<file path="config.mk">
export PLATFORM = ihp-sg13g2
export DESIGN_NAME = chrom_serial_loader
export DESIGN_NICKNAME = d
export VERILOG_FILES = /design/src/rtl/genetico_pkg.sv /design/src/rtl/chrom_serial_loader.sv
export SDC_FILE = /design/constraint.sdc
export NUM_CORES = 1
export LEC_CHECK = 0
export ABC_AREA = 1
export BUFFER_PORTS_ARGS = -buffer_cell sg13g2_buf_2
export CORE_MARGIN = 20
export CORE_UTILIZATION = 40
export DETAILED_ROUTE_END_ITERATION = 12
export PLACE_DENSITY = 0.65
export SETUP_SLACK_MARGIN = 0.15
export SLEW_MARGIN = 20
export SYNTH_ARGS = -nofsm -noshare
export SYNTH_HDL_FRONTEND = slang
export SYNTH_SLANG_ARGS = --single-unit
</file>
<file path="constraint.sdc">
create_clock -name clk -period 2.9 [get_ports clk]
set_input_delay 0.29 -clock clk [delete_from_list [all_inputs] [get_ports clk]]
set_output_delay 0.29 -clock clk [all_outputs]
set_load 0.02 [all_outputs]
</file>
<file path="src/rtl/genetico_pkg.sv">
// Shared definitions for the chromosome interface.
//
// Holds the default geometry of the evolvable circuit, helper functions that
// derive the chromosome width and payload length from that geometry, the
// frame header byte, and the state encoding of the serial loader.
package genetico_pkg;

    // Default circuit geometry.
    localparam int unsigned DEF_ROW       = 1;
    localparam int unsigned DEF_COL       = 3;
    localparam int unsigned DEF_OUT       = 2;
    localparam int unsigned DEF_BITS_ELEM = 1;

    // First byte of every loader frame.
    localparam logic [7:0] FRAME_HDR = 8'hA5;

    typedef enum logic [1:0] {
        IDLE,
        PAYLOAD,
        CHECK,
        COMMIT
    } loader_state_t;

    // Bits used by the logic-element descriptor matrix (16 per element).
    function automatic int unsigned calc_bits_mat(input int unsigned row,
                                                  input int unsigned col);
        return row * col * 16;
    endfunction

    // Full chromosome width: descriptor matrix plus output selectors.
    function automatic int unsigned calc_chrom_w(input int unsigned row,
                                                 input int unsigned col,
                                                 input int unsigned out,
                                                 input int unsigned bits_elem);
        return calc_bits_mat(row, col) + bits_elem * out;
    endfunction

    // Payload bytes needed to carry a chromosome of the given width.
    function automatic int unsigned calc_nbytes(input int unsigned chrom_w);
        return (chrom_w + 7) / 8;
    endfunction

endpackage

</file>
<file path="src/rtl/chrom_serial_loader.sv">
// Serial writer side of the chromosome interface.
//
// Accepts a framed byte stream (header 0xA5, NBYTES payload bytes LSB-first,
// XOR checksum byte) over a valid/ready handshake, assembles the payload in a
// shadow register and, if the checksum matches, commits it atomically to the
// parallel chromosome bus.
//
// Ports:
//   clk          system clock, rising edge
//   rst_n        asynchronous active-low reset
//   in_valid     byte present on in_data
//   in_data      stream byte
//   in_ready     loader accepts the byte this cycle
//   abort        synchronous frame abort (priority over in_valid)
//   chrom_out    active chromosome; bit 0 is the LSB of descriptor[0][0]
//   chrom_valid  high once any frame has committed
//   load_done    one-cycle pulse on a successful commit
//   load_err     one-cycle pulse on a checksum mismatch
//   busy         high while a frame is in progress
module chrom_serial_loader
    import genetico_pkg::*;
#(
    parameter int unsigned ROW       = DEF_ROW,
    parameter int unsigned COL       = DEF_COL,
    parameter int unsigned OUT       = DEF_OUT,
    parameter int unsigned BITS_ELEM = DEF_BITS_ELEM,
    parameter logic [calc_chrom_w(ROW, COL, OUT, BITS_ELEM)-1:0] RESET_CHROM = '0
) (
    input  logic                                               clk,
    input  logic                                               rst_n,
    input  logic                                               in_valid,
    input  logic [7:0]                                         in_data,
    output logic                                               in_ready,
    input  logic                                               abort,
    output logic [calc_chrom_w(ROW, COL, OUT, BITS_ELEM)-1:0]  chrom_out,
    output logic                                               chrom_valid,
    output logic                                               load_done,
    output logic                                               load_err,
    output logic                                               busy
);

    localparam int unsigned CHROM_W = calc_chrom_w(ROW, COL, OUT, BITS_ELEM);
    localparam int unsigned NBYTES  = calc_nbytes(CHROM_W);
    localparam int unsigned CNT_W   = $clog2(NBYTES) + 1;
    localparam logic [CNT_W-1:0] LAST_IDX = CNT_W'(NBYTES - 1);

    loader_state_t        state_q,       state_d;
    logic [CHROM_W-1:0]   shadow_q,      shadow_d;
    logic [CNT_W-1:0]     cnt_q,         cnt_d;
    logic [7:0]           xor_q,         xor_d;
    logic [CHROM_W-1:0]   chrom_q,       chrom_d;
    logic                 chrom_valid_q, chrom_valid_d;
    logic                 load_done_q,   load_done_d;
    logic                 load_err_q,    load_err_d;

    logic                 accept;

    assign in_ready    = (state_q != COMMIT) && !abort;
    assign accept      = in_valid && in_ready;
    assign busy        = (state_q != IDLE);
    assign chrom_out   = chrom_q;
    assign chrom_valid = chrom_valid_q;
    assign load_done   = load_done_q;
    assign load_err    = load_err_q;

    always_ff @(posedge clk or negedge rst_n) begin
        if (!rst_n) begin
            state_q       <= IDLE;
            shadow_q      <= '0;
            cnt_q         <= '0;
            xor_q         <= '0;
            chrom_q       <= RESET_CHROM;
            chrom_valid_q <= 1'b0;
            load_done_q   <= 1'b0;
            load_err_q    <= 1'b0;
        end else begin
            state_q       <= state_d;
            shadow_q      <= shadow_d;
            cnt_q         <= cnt_d;
            xor_q         <= xor_d;
            chrom_q       <= chrom_d;
            chrom_valid_q <= chrom_valid_d;
            load_done_q   <= load_done_d;
            load_err_q    <= load_err_d;
        end
    end

    always_comb begin
        state_d       = state_q;
        shadow_d      = shadow_q;
        cnt_d         = cnt_q;
        xor_d         = xor_q;
        chrom_d       = chrom_q;
        chrom_valid_d = chrom_valid_q;
        load_done_d   = 1'b0;
        load_err_d    = 1'b0;

        case (state_q)
            IDLE: begin
                // Anything other than a header is dropped without comment.
                if (accept && (in_data == FRAME_HDR)) begin
                    state_d = PAYLOAD;
                    cnt_d   = '0;
                    xor_d   = '0;
                end
            end

            PAYLOAD: begin
                if (abort) begin
                    state_d = IDLE;
                end else if (accept) begin
                    // Bit-wise write so shadow only holds CHROM_W bits; the
                    // padding bits of the last byte never land anywhere but
                    // still feed the checksum below.
                    for (int unsigned i = 0; i < CHROM_W; i++) begin
                        if (32'(cnt_q) == (i / 8)) begin
                            shadow_d[i] = in_data[3'(i % 8)];
                        end
                    end
                    xor_d = xor_q ^ in_data;
                    cnt_d = cnt_q + CNT_W'(1);
                    if (cnt_q == LAST_IDX) begin
                        state_d = CHECK;
                    end
                end
            end

            CHECK: begin
                if (abort) begin
                    state_d = IDLE;
                end else if (accept) begin
                    if (in_data == xor_q) begin
                        state_d = COMMIT;
                    end else begin
                        state_d    = IDLE;
                        load_err_d = 1'b1;
                    end
                end
            end

            COMMIT: begin
                // in_ready is low here, so abort and in_valid cannot interfere.
                chrom_d       = shadow_q;
                chrom_valid_d = 1'b1;
                load_done_d   = 1'b1;
                state_d       = IDLE;
            end

            default: begin
                state_d = IDLE;
            end
        endcase
    end

endmodule

</file>
==> Yosys cells after proc, flatten, opt, wreduce, memory -nomap -nowiden <==
Index checks and enable logic that the tools add are counted.
{ "totals": {"register_bits": 117} }
{ "classes": {"addsub": 1, "n_eq_ne": 18, "muxes": 21, "bitwise": 2, "n_reduce_logical": 17} }
{ "ops": {"columns": ["operator", "count"], "rows": [
  ["AND reduction 4 bit", 9],
  ["two-way mux 8 bit", 3],
  ["case mux 8 bit (2 select lines)", 1],
  ["two-way mux 2 bit", 7],
  ["== test 4 x 3 -> 1 bit (second input constant)", 3],
  ["two-way mux 4 bit", 3],
  ["inequality test 3 bit (second input constant)", 3],
  ["== test 4 x 2 -> 1 bit (second input constant)", 2],
  ["== test 8 bit", 1],
  ["== test 8 bit (second input constant)", 1],
  ["inequality test 2 bit (second input constant)", 4],
  ["case mux 2 bit (4 select lines)", 1],
  ["case mux 4 bit (2 select lines)", 1],
  ["XOR 8 bit", 1],
  ["two-way mux 1 bit", 5],
  ["adder 4 x 1 -> 4 bit (second input constant)", 1],
  ["== test 2 bit (second input constant)", 2],
  ["== test 4 x 1 -> 1 bit (second input constant)", 1],
  ["zero test 4 bit", 1],
  ["nonzero test 2 bit", 2],
  ["logical AND 1 bit", 3],
  ["== test 2 x 1 -> 1 bit (second input constant)", 1],
  ["zero test 2 bit", 1],
  ["zero test 1 bit", 1],
  ["NOT 1 bit", 1]
]} }

==> Depth between registers and ports, before layout <==
Gate-level depths: netlist of the first run.
{ "logic_depth": {"ltp_word": 6, "depth_mapped": 11, "depth_no_buf": 8} }

==> Least setup slack after synthesis of the first run <==
OpenSTA, ideal clock, no wires.
{ "synth_path": {"path_kind": "input -> register", "from": "input in_data[2]", "to": "register cnt_q[0]", "arrival_ns": 0.963, "required_time_ns": 2.781, "slack_ns": 1.819, "path_stages": 8, "path_cell_list": "inv_1 > nor2_1 > nand3_1 > nor2_1 > o21ai_1 > buf_1 > buf_2 > a21o_1"} }
{ "synth_between": {"elab_chain_len": 4} }
{ "synth_rtl": {"columns": ["item", "line", "source"], "rows": [
  ["start, declared", "chrom_serial_loader.sv:32", "input logic [7:0] in_data,"],
  ["== test 8 bit", "chrom_serial_loader.sv:101", "if (accept && (in_data == FRAME_HDR)) begin"],
  ["logical AND 1 bit", "chrom_serial_loader.sv:101", null],
  ["inequality test 2 bit (no line)", null, null],
  ["AND reduction 4 bit (no line)", null, null],
  ["end signal, assigned", "chrom_serial_loader.sv:79", "cnt_q <= cnt_d;"],
  ["end, declared", "chrom_serial_loader.sv:49", "logic [CNT_W-1:0] cnt_q, cnt_d;"]
]} }
No other way between the ends.
A chain may end at the register's enable or synchronous reset.

==> Worst setup path in the final report of the first run <==
{ "layout_path": {"from": "register state_q[0]", "to": "register chrom_q[47] (netlist: chrom_out[47])"} }
{ "layout_between": {"elab_chain_len": 1} }
{ "layout_rtl": {"columns": ["item", "line", "source"], "rows": [
  ["start, declared", "chrom_serial_loader.sv:47", "loader_state_t state_q, state_d;"],
  ["start signal, assigned", "chrom_serial_loader.sv:77", "state_q <= state_d;"],
  ["== test 2 bit", "chrom_serial_loader.sv:98", "case (state_q)"],
  ["end signal, assigned", "chrom_serial_loader.sv:81", "chrom_q <= chrom_d;"],
  ["end, declared", "chrom_serial_loader.sv:51", "logic [CHROM_W-1:0] chrom_q, chrom_d;"]
]} }
No other way between the ends.

==> qor.yml, run 1 <==
place_congestion: 0.489
synth_area_um2: 8660
grt_pass1_vias: 3516
finalCritPeriodShare: 0.484
regToRegStartpoint: "state_q[0]"
fin_skew_ps: 10.4
leakagePower_nw: 720
postRouteAntennaNets: 0
htree_levels: 5
cts_tree: "done"
synth_area_leaders: "dfrbpq_1 66%, mux2_1 10%, o21ai_1 6.6%"
setup_tns_ps: 0
fp.dieH_um: 187
ir_worst_vdd_uv: 3000
min_path_type: "in2reg"
finalHoldViolations: 0
clk_path_buf_depth: 3
syn_to_final_growth_pct: 26.2
worstSetupEndpointType: "flip-flop"
design_area_um2: 10900
antenna_cells: 0
tightest_slew_ps: 364
syn-num-nets: 416
critPathLaunchType: "flip-flop"
required_ps: 3130
clock.fmax_mhz: 713
violations: "fanout limit"
drc: 0
start_util: 0.410
cts_setup_buffers: 0
min_from: "in_valid"
final-setup-viol-count: 0
clock_latency_ps: 360
grt_max_degree: 17
slew_violations: 0
syn_avg_cell_area_um2: 21.4
via_per_inst: 5.92
num_vias: 3278
cts.repair.resized: 0
portBuffers: 66
rsz0062_at_grt: "false"
drive_above_1_share: 0.227
die_x_um: 187
power_density_nw_per_um2: 562
cts-root-buf: "buf_8"
path_clk_slew_ps: 20
yosys.area.top_type: "dfrbpq_1"
pin_count: 67
core_region_area_um2: 21100
hold_depth: 3
drv_fanout: 1
synthCells: 404
cap_violations: 0
nWellTaps: 0
synth_seq_area_share: 0.662
holdBufCountCts: 0
worstRegToRegCells: 5
hpwl_um: 11000
worstPathMaxFanout: 8
n_fill_cell: 1146
status: "finished with violations"
synth-seq-cells: 117
cts.sinks: 117
grt_pass1_wl_um: 24200
maxSlewHeadroom: 0.855
placed_area_um2: 9360
synth_top_area_share: 0.662
drt_iter0_drc: 104
crit_arrival_ps: 1640
critPathKind: "reg2reg"
grt_overflow: 0
synth_cell_types: 23
regToRegSetupSlack_ps: 1500
fin_nets: 557
routed_wl_um: 15800
rows: 38
period_minus_slack_ps: 1400
synth_warnings: 1
dieArea_um2: 35000
worst_r2r_endpoint: "chrom_out[47]"
cts-buffers-inserted: 49
first_pass_iters: 4
avgRoutedWirePerCell_um: 28.6
grt_usage: 0.0621
antenna_found_initial: 0
worst_hold_path.endpoint: "load_err"
==> registers in the layout, summed over array words and instances (netlist names) <==
signal and cells:
chrom_out 50, chrom_valid 1, cnt_q 4, load_done 1, load_err 1, shadow_q 50, state_q 2, xor_q 8
==> per-stage QoR <==
stage / hold WS [ps] / utilization / power, mW / instances / setup WS, ps
2_1_floorplan: 267 / - / 3.56 / 404 / 1820
5_1_grt: 112 / 0.518 / 6.38 / 554 / 1370
4_1_cts: 105 / 0.518 / 6.19 / 554 / 1480
6_report: 112 / 0.518 / 6.14 / 554 / 1500
3_3_place_gp: 271 / 0.444 / 3.87 / 494 / 1460
3_5_place_dp: 273 / 0.444 / 3.89 / 494 / 1420
==> kinds of logic after synthesis <==
group / Yosys count / share of synthesized area
and+or+nand+nor: 120 / 0.109
buffers and inverters: 38 / 0.0356
DFF: 117 / 0.662
xor gates and xnor gates: 8 / 0.0134
muxes: 50 / 0.105
AOI/OAI and AO/OA: 71 / 0.0750
==> report_power, final <==
group	switching (mW)	total, mW	internal [mW]
logic	0.441	0.810	0.369
clock network	0.636	2.28	1.64
registers	0.188	3.06	2.87
==> Yosys cell counts (all sizes together) <==
cell / number
dfrbpq: 117
nor2: 14
nor3: 5
nor2b: 2
mux2: 50
a22oi: 1
nand4: 1
inv: 21
a21oi: 6
o21ai: 63
nand2b: 9
nand2: 84
a21o: 1
xnor2: 8
nand3: 4
buf: 17
and2: 1
==> how the worst max path moves through the flow <==
stage / from / to / slack [ps]
finish: state_q[0] / chrom_out[47] / 1500
global route: state_q[0] / chrom_out[47] / 1370
CTS: state_q[0] / chrom_out[47] / 1480
detailed placement: in_data[2] / cnt_q[3] / 1420
global placement: in_data[2] / cnt_q[0] / 1460
floorplan: in_data[2] / cnt_q[0] / 1820
==> cell type report <==
| type | instances | area, um2 | area share |
|---|---|---|---|
| clock buffers | 49 | 1500 | 0.138 |
| clock inverters | 11 | 59.9 | 0.00548 |
| inverters | 21 | 118 | 0.0108 |
| multi-input cells | 249 | 2620 | 0.240 |
| flip-flops and latches | 117 | 5730 | 0.524 |
| repair buffers | 107 | 896 | 0.0820 |
==> per-layer routing <==
| metal | wire [um] | track usage |
|---|---|---|
| Metal5 | 0 | 0 |
| Metal3 | 7080 | 0.100 |
| Metal4 | 81 | 0 |
| Metal2 | 8680 | 0.154 |
==> placed cells by master, fill, tap and decap left out <==
cell | Yosys | final
nand2_2 | 7 | 7
buf_8 | 1 | 33
xnor2_1 | 8 | 8
buf_1 | 6 | 41
inv_2 | 2 | 2
nand2b_1 | 9 | 9
a21oi_1 | 6 | 6
nor2b_1 | 2 | 2
and2_1 | 1 | 1
dfrbpq_1 | 117 | 117
a21o_1 | 1 | 1
mux2_1 | 50 | 50
inv_1 | 19 | 30
nor2_2 | 2 | 2
nand3_1 | 4 | 4
buf_2 | 4 | 66
nand4_1 | 1 | 1
nor3_1 | 5 | 5
nor2_1 | 12 | 12
buf_16 | 0 | 16
nand2_1 | 77 | 77
a22oi_1 | 1 | 1
o21ai_1 | 63 | 63
==> critical path, stage by stage, from the launching register on <==
cell and delay (ps):
dfrbpq_1 220, nand2_2 140, buf_1 260, buf_1 210, buf_1 240, mux2_1 210
Note: power is estimated with default switching activity, not from simulation.
==> inputs of run 2 (changes only) <==
==> constraint.sdc (replaced) <==
create_clock -name clk -period 1.43 [get_ports clk]
set_input_delay 0.143 -clock clk [delete_from_list [all_inputs] [get_ports clk]]
set_output_delay 0.143 -clock clk [all_outputs]
set_load 0.02 [all_outputs]
==> qor.yml, run 2 (same netlist as run 1, synthesis figures left out) <==
finalCritPeriodShare: 0.840  # +0.356
p_sw_mw: 2.60  # +110%
cap_violations: 0  # unchanged
worst_r2r_endpoint: "shadow_q[39]"
maxSlewHeadroom: 0.892  # +0.0370
final_core_util: 0.526  # +0.00757
cts.sinks: 117  # unchanged
required_ps: 1660  # -1470 ps
cpLargestDelayFamily: "simple AND/OR/NAND/NOR gates"
design_area_um2: 11100  # +1.5%
fp.dieH_um: 187  # unchanged
crit_arrival_ps: 1430  # -210 ps
critPathKind: "reg2reg"
antenna_cells: 0  # unchanged
dp_cells: 501  # +1.4%
critPathLaunchType: "flip-flop"
path_clk_slew_ps: 30  # about the same
fin_skew_ps: 5.85  # -4.58 ps
start_util: 0.410  # unchanged
regToRegSetupSlack_ps: 230  # -1270 ps
finalHoldViolations: 0  # unchanged
seq_power_share: 0.495  # -0.002
setup_tns_ps: 0  # unchanged
final_cell_mix: "117 x dfrbpq_1, 76 x nand2_1, 73 x buf_2"
grt_pass1_vias: 3482  # -0.97%
holdWs_ps: 13.8  # -98.2 ps
htree_levels: 5  # unchanged
critical_path.cell_chain: "nand2_2 > nand2_2 > nor2_2 > nand2_2 > nor2_2 > nand2_2 > buf_1 > o21ai_1"
grt_usage: 0.0629  # +0.000826
postRouteAntennaNets: 0  # unchanged
fin_nets: 573  # +2.9%
syn_to_final_growth_pct: 28.1
slowest_stage: "dfrbpq_1"
via_per_inst: 5.82  # -1.7%
rsz0062_at_grt: "false"
layout_commonest_cell: "dfrbpq_1"
period_minus_slack_ps: 1200  # -202 ps
max_stage_delay_ps: 220  # -40 ps
regToRegStartpoint: "state_q[0]"
cts_tree: "done"
worstSetupEndpointType: "flip-flop"
clock_latency_ps: 360  # about the same
dieArea_um2: 35000  # unchanged
worstRegToRegCells: 8  # +3
pin_count: 67  # unchanged
rows: 38  # unchanged
grt_overflow: 0  # unchanged
min_path_type: "in2reg"
clock.fmax_mhz: 832  # +17%
hpwl_um: 11000  # +0.14%
cts-buffers-inserted: 49  # unchanged
min_from: "abort"
cpMostUsedCell: "nand2_2"
place_congestion: 0.487  # -0.49%
worstPathMaxFanout: 8  # unchanged
placed_area_um2: 9420  # +0.62%
num_vias: 3317  # +1.2%
nWellTaps: 0  # unchanged
grt_pass1_wl_um: 24400  # +0.45%
core_region_area_um2: 21100  # unchanged
cts-root-buf: "buf_8"
violations: "fanout limit"
hold_depth: 4  # +1
drc: 0  # unchanged
avgRoutedWirePerCell_um: 28.0  # -2.1%
share_clk_of_total_power: 0.370  # about the same
worst_hold_path.endpoint: "load_err"
pwr-share-comb: 0.135  # +0.003
status: "finished with violations"
antenna_found_initial: 0  # unchanged
final_cells: 570  # +2.9%
tightest_slew_ps: 271  # -92.8 ps
portBuffers: 66  # unchanged
leakagePower_nw: 718  # -0.25%
power.internal_mw: 9.92  # +100%
routed_wl_um: 16000  # +0.73%
die_x_um: 187  # unchanged
path_buf_inv: 1  # -2
drive_above_1_share: 0.240  # +0.0129
ir_worst_vdd_uv: 17800  # +490%
drv_fanout: 1  # unchanged
swShare: 0.208  # +0.00192
slew_violations: 0  # unchanged
final-setup-viol-count: 0  # unchanged
first_pass_iters: 4  # unchanged
grt_max_degree: 17  # unchanged
clk_path_buf_depth: 3  # unchanged
drt_iter0_drc: 128  # +23%
power_density_nw_per_um2: 1130  # +100%
==> run 2: cell count changes in the layout (fill, tap and decap cells not counted) <==
cell / previous run / this run
nor2_1: 12 / 11
dlygate4sd3_1: 0 / 1
nand2_1: 77 / 76
nand2_2: 7 / 8
buf_1: 41 / 47
buf_2: 66 / 73
nor2_2: 2 / 3
buf_4: 0 / 2
==> run 2: tightest hold or removal path, cell delays in order <==
cell and delay (ps):
buf_2 70, nor3_1 60, nand2_1 40, a21oi_1 30
==> run 2: metal layers <==
| metal | global-route usage | vias up | routed length (um) |
|---|---|---|---|
| Metal1 | - | 1775 | - |
| Metal2 | 0.157 | 1528 | 8950 |
| Metal3 | 0.101 | 14 | 6940 |
| Metal4 | 0 | 0 | 70 |
| Metal5 | 0 | - | 0 |
==> run 2: how the worst max path moves through the flow <==
stage | slack [ps] | from | end | depth (start not counted)
after floorplan | 400 | state_q[0] | shadow_q[16] | 10
after global placement | 220 | state_q[0] | shadow_q[30] | 5
after detailed placement | 170 | state_q[0] | shadow_q[6] | 7
after CTS | 190 | state_q[0] | shadow_q[4] | 8
after global routing | 150 | state_q[0] | shadow_q[39] | 8
final | 230 | state_q[0] | shadow_q[39] | 8
==> run 2: metrics by stage <==
stage	power, mW	setup slack (ps)
final	12.5	228
after global routing	13.0	152
after CTS	12.6	194
after detailed placement	7.90	165
after global placement	7.85	219
after floorplan	7.21	399
==> run 2: area by class of cell <==
class | count | area, um2
fillers | 1114 | 10000
multi-input cells | 249 | 2630
inverters | 21 | 118
repair buffers | 123 | 1050
clock inverters | 11 | 59.9
clock buffers | 49 | 1500
flip-flops and latches | 117 | 5730
==> run 2: repair_timing <==
| item | CTS | global route |
|---|---|---|
| resized for setup | 1 | 4 |
| setup buffers | 0 | 8 |
| hold buffers | 1 | 0 |
| setup endpoints to repair | 3 | 27 |
| endpoints found under the hold margin | 1 | 0 |
| pin swaps | 0 | 1 |
==> run 2: power groups by stage <==
stage / Sequential, mW / Combinational [mW] / Clock [mW]
floorplan: 6.33 / 0.885 / 0
global placement: 6.22 / 1.63 / 0
detailed placement: 6.23 / 1.67 / 0
CTS: 6.20 / 1.70 / 4.66
global route: 6.28 / 1.87 / 4.84
finish: 6.20 / 1.69 / 4.63
==> inputs of run 3 (changes only) <==
--- a/config.mk
+++ b/config.mk
@@ -5,12 +5,12 @@
 export SDC_FILE = /design/constraint.sdc
 export NUM_CORES = 1
 export LEC_CHECK = 0
-export ABC_AREA = 1
+export ABC_AREA = 0
 export BUFFER_PORTS_ARGS = -buffer_cell sg13g2_buf_2
 export CORE_MARGIN = 20
 export CORE_UTILIZATION = 40
 export DETAILED_ROUTE_END_ITERATION = 12
-export PLACE_DENSITY = 0.65
+export PLACE_DENSITY = 0.67
 export SETUP_SLACK_MARGIN = 0.15
 export SLEW_MARGIN = 20
 export SYNTH_ARGS = -nofsm -noshare
==> constraint.sdc (replaced) <==
create_clock -name clk -period 1.05 [get_ports clk]
set_input_delay 0.105 -clock clk [delete_from_list [all_inputs] [get_ports clk]]
set_output_delay 0.105 -clock clk [all_outputs]
set_load 0.02 [all_outputs]
==> qor.yml, run 3 <==
status: "finished with violations"
violations: "fanout limit, setup timing"
maxSlewHeadroom: 0.895  # +0.00305
slew_violations: 0  # unchanged
syn_to_final_growth_pct: 39.7
fin_nets: 546  # -4.7%
cts-buffers-inserted: 49  # unchanged
regToRegSetupSlack_ps: -70  # -300 ps
synthCells: 337  # -17%
clk_path_buf_depth: 3  # unchanged
first_pass_iters: 4  # unchanged
tightest_slew_ps: 264  # -7.63 ps
drt_iter0_drc: 112  # -13%
min_from: "in_data[7]"
ir_worst_vdd_uv: 11600  # -35%
design_area_um2: 12200  # +9.6%
cts_tree: "done"
worstPathMaxFanout: 4  # -4
seqCellArea_um2: 5750  # +0.28%
drv_fanout: 1  # unchanged
cap_violations: 0  # unchanged
ys.flop_type: "dfrbpq_1"
htree_levels: 5  # unchanged
synth_warnings: 1  # unchanged
multi_input_area_um2: 2800  # +6.6%
avgRoutedWirePerCell_um: 32.0  # +14%
clock.fmax_mhz: 894  # +7.4%
swShare: 0.151  # -0.0565
critPathKind: "reg2reg"
min_path_type: "in2reg"
n_fill_cell: 1015  # -8.9%
synth_top_area_share: 0.659  # -0.00317
cts-root-buf: "buf_8"
num_vias: 3226  # -2.7%
postRouteAntennaNets: 0  # unchanged
grt_pass1_vias: 3562  # +2.3%
hpwl_um: 11700  # +6.5%
worstRegToRegCells: 10  # +2
layout_commonest_cell: "dfrbpq_1"
crit_arrival_ps: 1350  # -80 ps
pin_count: 67  # unchanged
rows: 38  # unchanged
synth_seq_area_share: 0.659  # -0.00317
via_per_inst: 5.93  # +1.9%
place_congestion: 0.521  # +7.1%
fin_ws_ps: -68.9  # -297 ps
nWellTaps: 0  # unchanged
power.internal_mw: 10.7  # +7.8%
dieArea_um2: 35100  # +0.38%
antenna_cells: 0  # unchanged
drive_above_1_share: 0.340  # +0.0997
synth_area_um2: 8700  # +0.48%
core_region_area_um2: 21100  # unchanged
placed_area_um2: 9850  # +4.6%
cts.sinks: 117  # unchanged
path_clk_slew_ps: 20  # about the same
final-setup-viol-count: 52  # +52
routed_wl_um: 17400  # +9.0%
finalHoldViolations: 0  # unchanged
pwr-share-comb: 0.018  # -0.117
share_clk_of_total_power: 0.500  # +0.130
worstSetupEndpointType: "flip-flop"
clock_latency_ps: 370  # about the same
regToRegStartpoint: "state_q[1]"
antenna_found_initial: 0  # unchanged
drc: 0  # unchanged
grt_usage: 0.0653  # +0.00235
worst_r2r_endpoint: "chrom_out[21]"
period_minus_slack_ps: 1120  # -82.8 ps
grt_overflow: 0  # unchanged
hold_depth: 4  # unchanged
fp.dieH_um: 187  # +0.19%
post-place-ws_ps: -70.5  # -236 ps
grt_max_degree: 17  # unchanged
finalCritPeriodShare: 1.07  # +0.225
seq_power_share: 0.482  # -0.013
yosys.area.top_type: "dfrbpq_1"
die_x_um: 187  # +0.19%
final_core_util: 0.576  # +0.0505
required_ps: 1280  # -380 ps
power_density_nw_per_um2: 1040  # -8.2%
netlist_top_cells_count: "117 x dfrbpq_1, 100 x mux2_1, 18 x nor2_1, 18 x o21ai_1"
start_util: 0.412  # +0.00198
synth_area_leaders: "dfrbpq_1 66%, mux2_1 21%, o21ai_1 1.9%"
synth_cell_types: 26  # +13%
portBuffers: 66  # unchanged
critPathLaunchType: "flip-flop"
worst_hold_path.endpoint: "xor_q[7]"
syn-num-nets: 349  # -16%
p_sw_mw: 1.91  # -27%
leakagePower_nw: 682  # -4.9%
grt_pass1_wl_um: 25600  # +4.9%
fin_skew_ps: 14.3  # +8.46 ps
syn_avg_cell_area_um2: 25.8  # +20%
yosysMostFrequentCell: "dfrbpq_1"
total_power_mw: 12.6  # +0.60%
synth-seq-cells: 117  # unchanged
rsz0062_at_grt: "true"
final_cell_mix: "108 x dfrbpq_1, 100 x mux2_1, 73 x buf_2"
## run 3: worst max-delay path, cell delays in order (launching register included)
cell      delay, ps
dfrbpq_2        190
buf_8            70
nand2_2          50
buf_1            80
buf_1            70
buf_1            70
buf_1            70
buf_1            60
buf_2            90
buf_8            80
mux2_1          150
## run 3: what timing repair did
action,CTS,global route
endpoints found under the setup margin,110,115
endpoints found under the hold margin,4,0
cloned,0,0
gates resized for setup,33,31
hold buffers,3,0
setup buffers,13,13
pin swaps,12,12
## run 3: cell type report
type                    instances  share of cell area
flip-flops and latches        117               0.473
multi-input cells             195               0.230
repair buffers                168               0.166
clock buffers                  50               0.124
clock inverters                11             0.00493
inverters                       3             0.00179
## run 3: kinds of logic after synthesis
kind of cell / Yosys count / share of synthesized area
muxes: 100 / 0.209
AOI/OAI and AO/OA: 28 / 0.0300
xor gates and xnor gates: 8 / 0.0133
buffers and inverters: 25 / 0.0290
and+or+nand+nor: 59 / 0.0603
DFF: 117 / 0.659
## run 3: power groups by stage
stage                     combinational (mW)  sequential, mW  clock [mW]
after detailed placement               0.203            6.11           0
after CTS                              0.221            6.06        6.33
after global routing                   0.248            6.07        6.57
after global placement                 0.199            6.11           0
final                                  0.229            6.07        6.30
after floorplan                       0.0684            6.11           0
## run 3: how the worst max path moves through the flow
| stage | slack [ps] | from | to |
|---|---|---|---|
| 6_report | -70 | state_q[1] | chrom_out[21] |
| 5_1_grt | -120 | state_q[1] | chrom_out[21] |
| 4_1_cts | -70 | state_q[1] | in_ready |
| 3_5_place_dp | -70 | abort | cnt_q[3] |
| 3_3_place_gp | -60 | abort | cnt_q[3] |
| 2_1_floorplan | 20 | state_q[0] | shadow_q[24] |
## run 3: through the flow
| step | std cells | setup TNS [ps] | hold slack (ps) |
|---|---|---|---|
| finish | 544 | -1200 | 50.6 |
| global route | 544 | -4660 | 36.7 |
| global placement | 454 | -1150 | 273 |
| CTS | 531 | -800 | 33.4 |
| floorplan | 337 | 0 | 202 |
| detailed placement | 454 | -1300 | 283 |
## run 3: metal layers
metal	track usage	vias to the layer above	routed length [um]
Metal1	-	1676	-
Metal3	0.111	45	8060
Metal2	0.153	1505	9060
Metal4	0.000883	0	287
Metal5	0	-	0
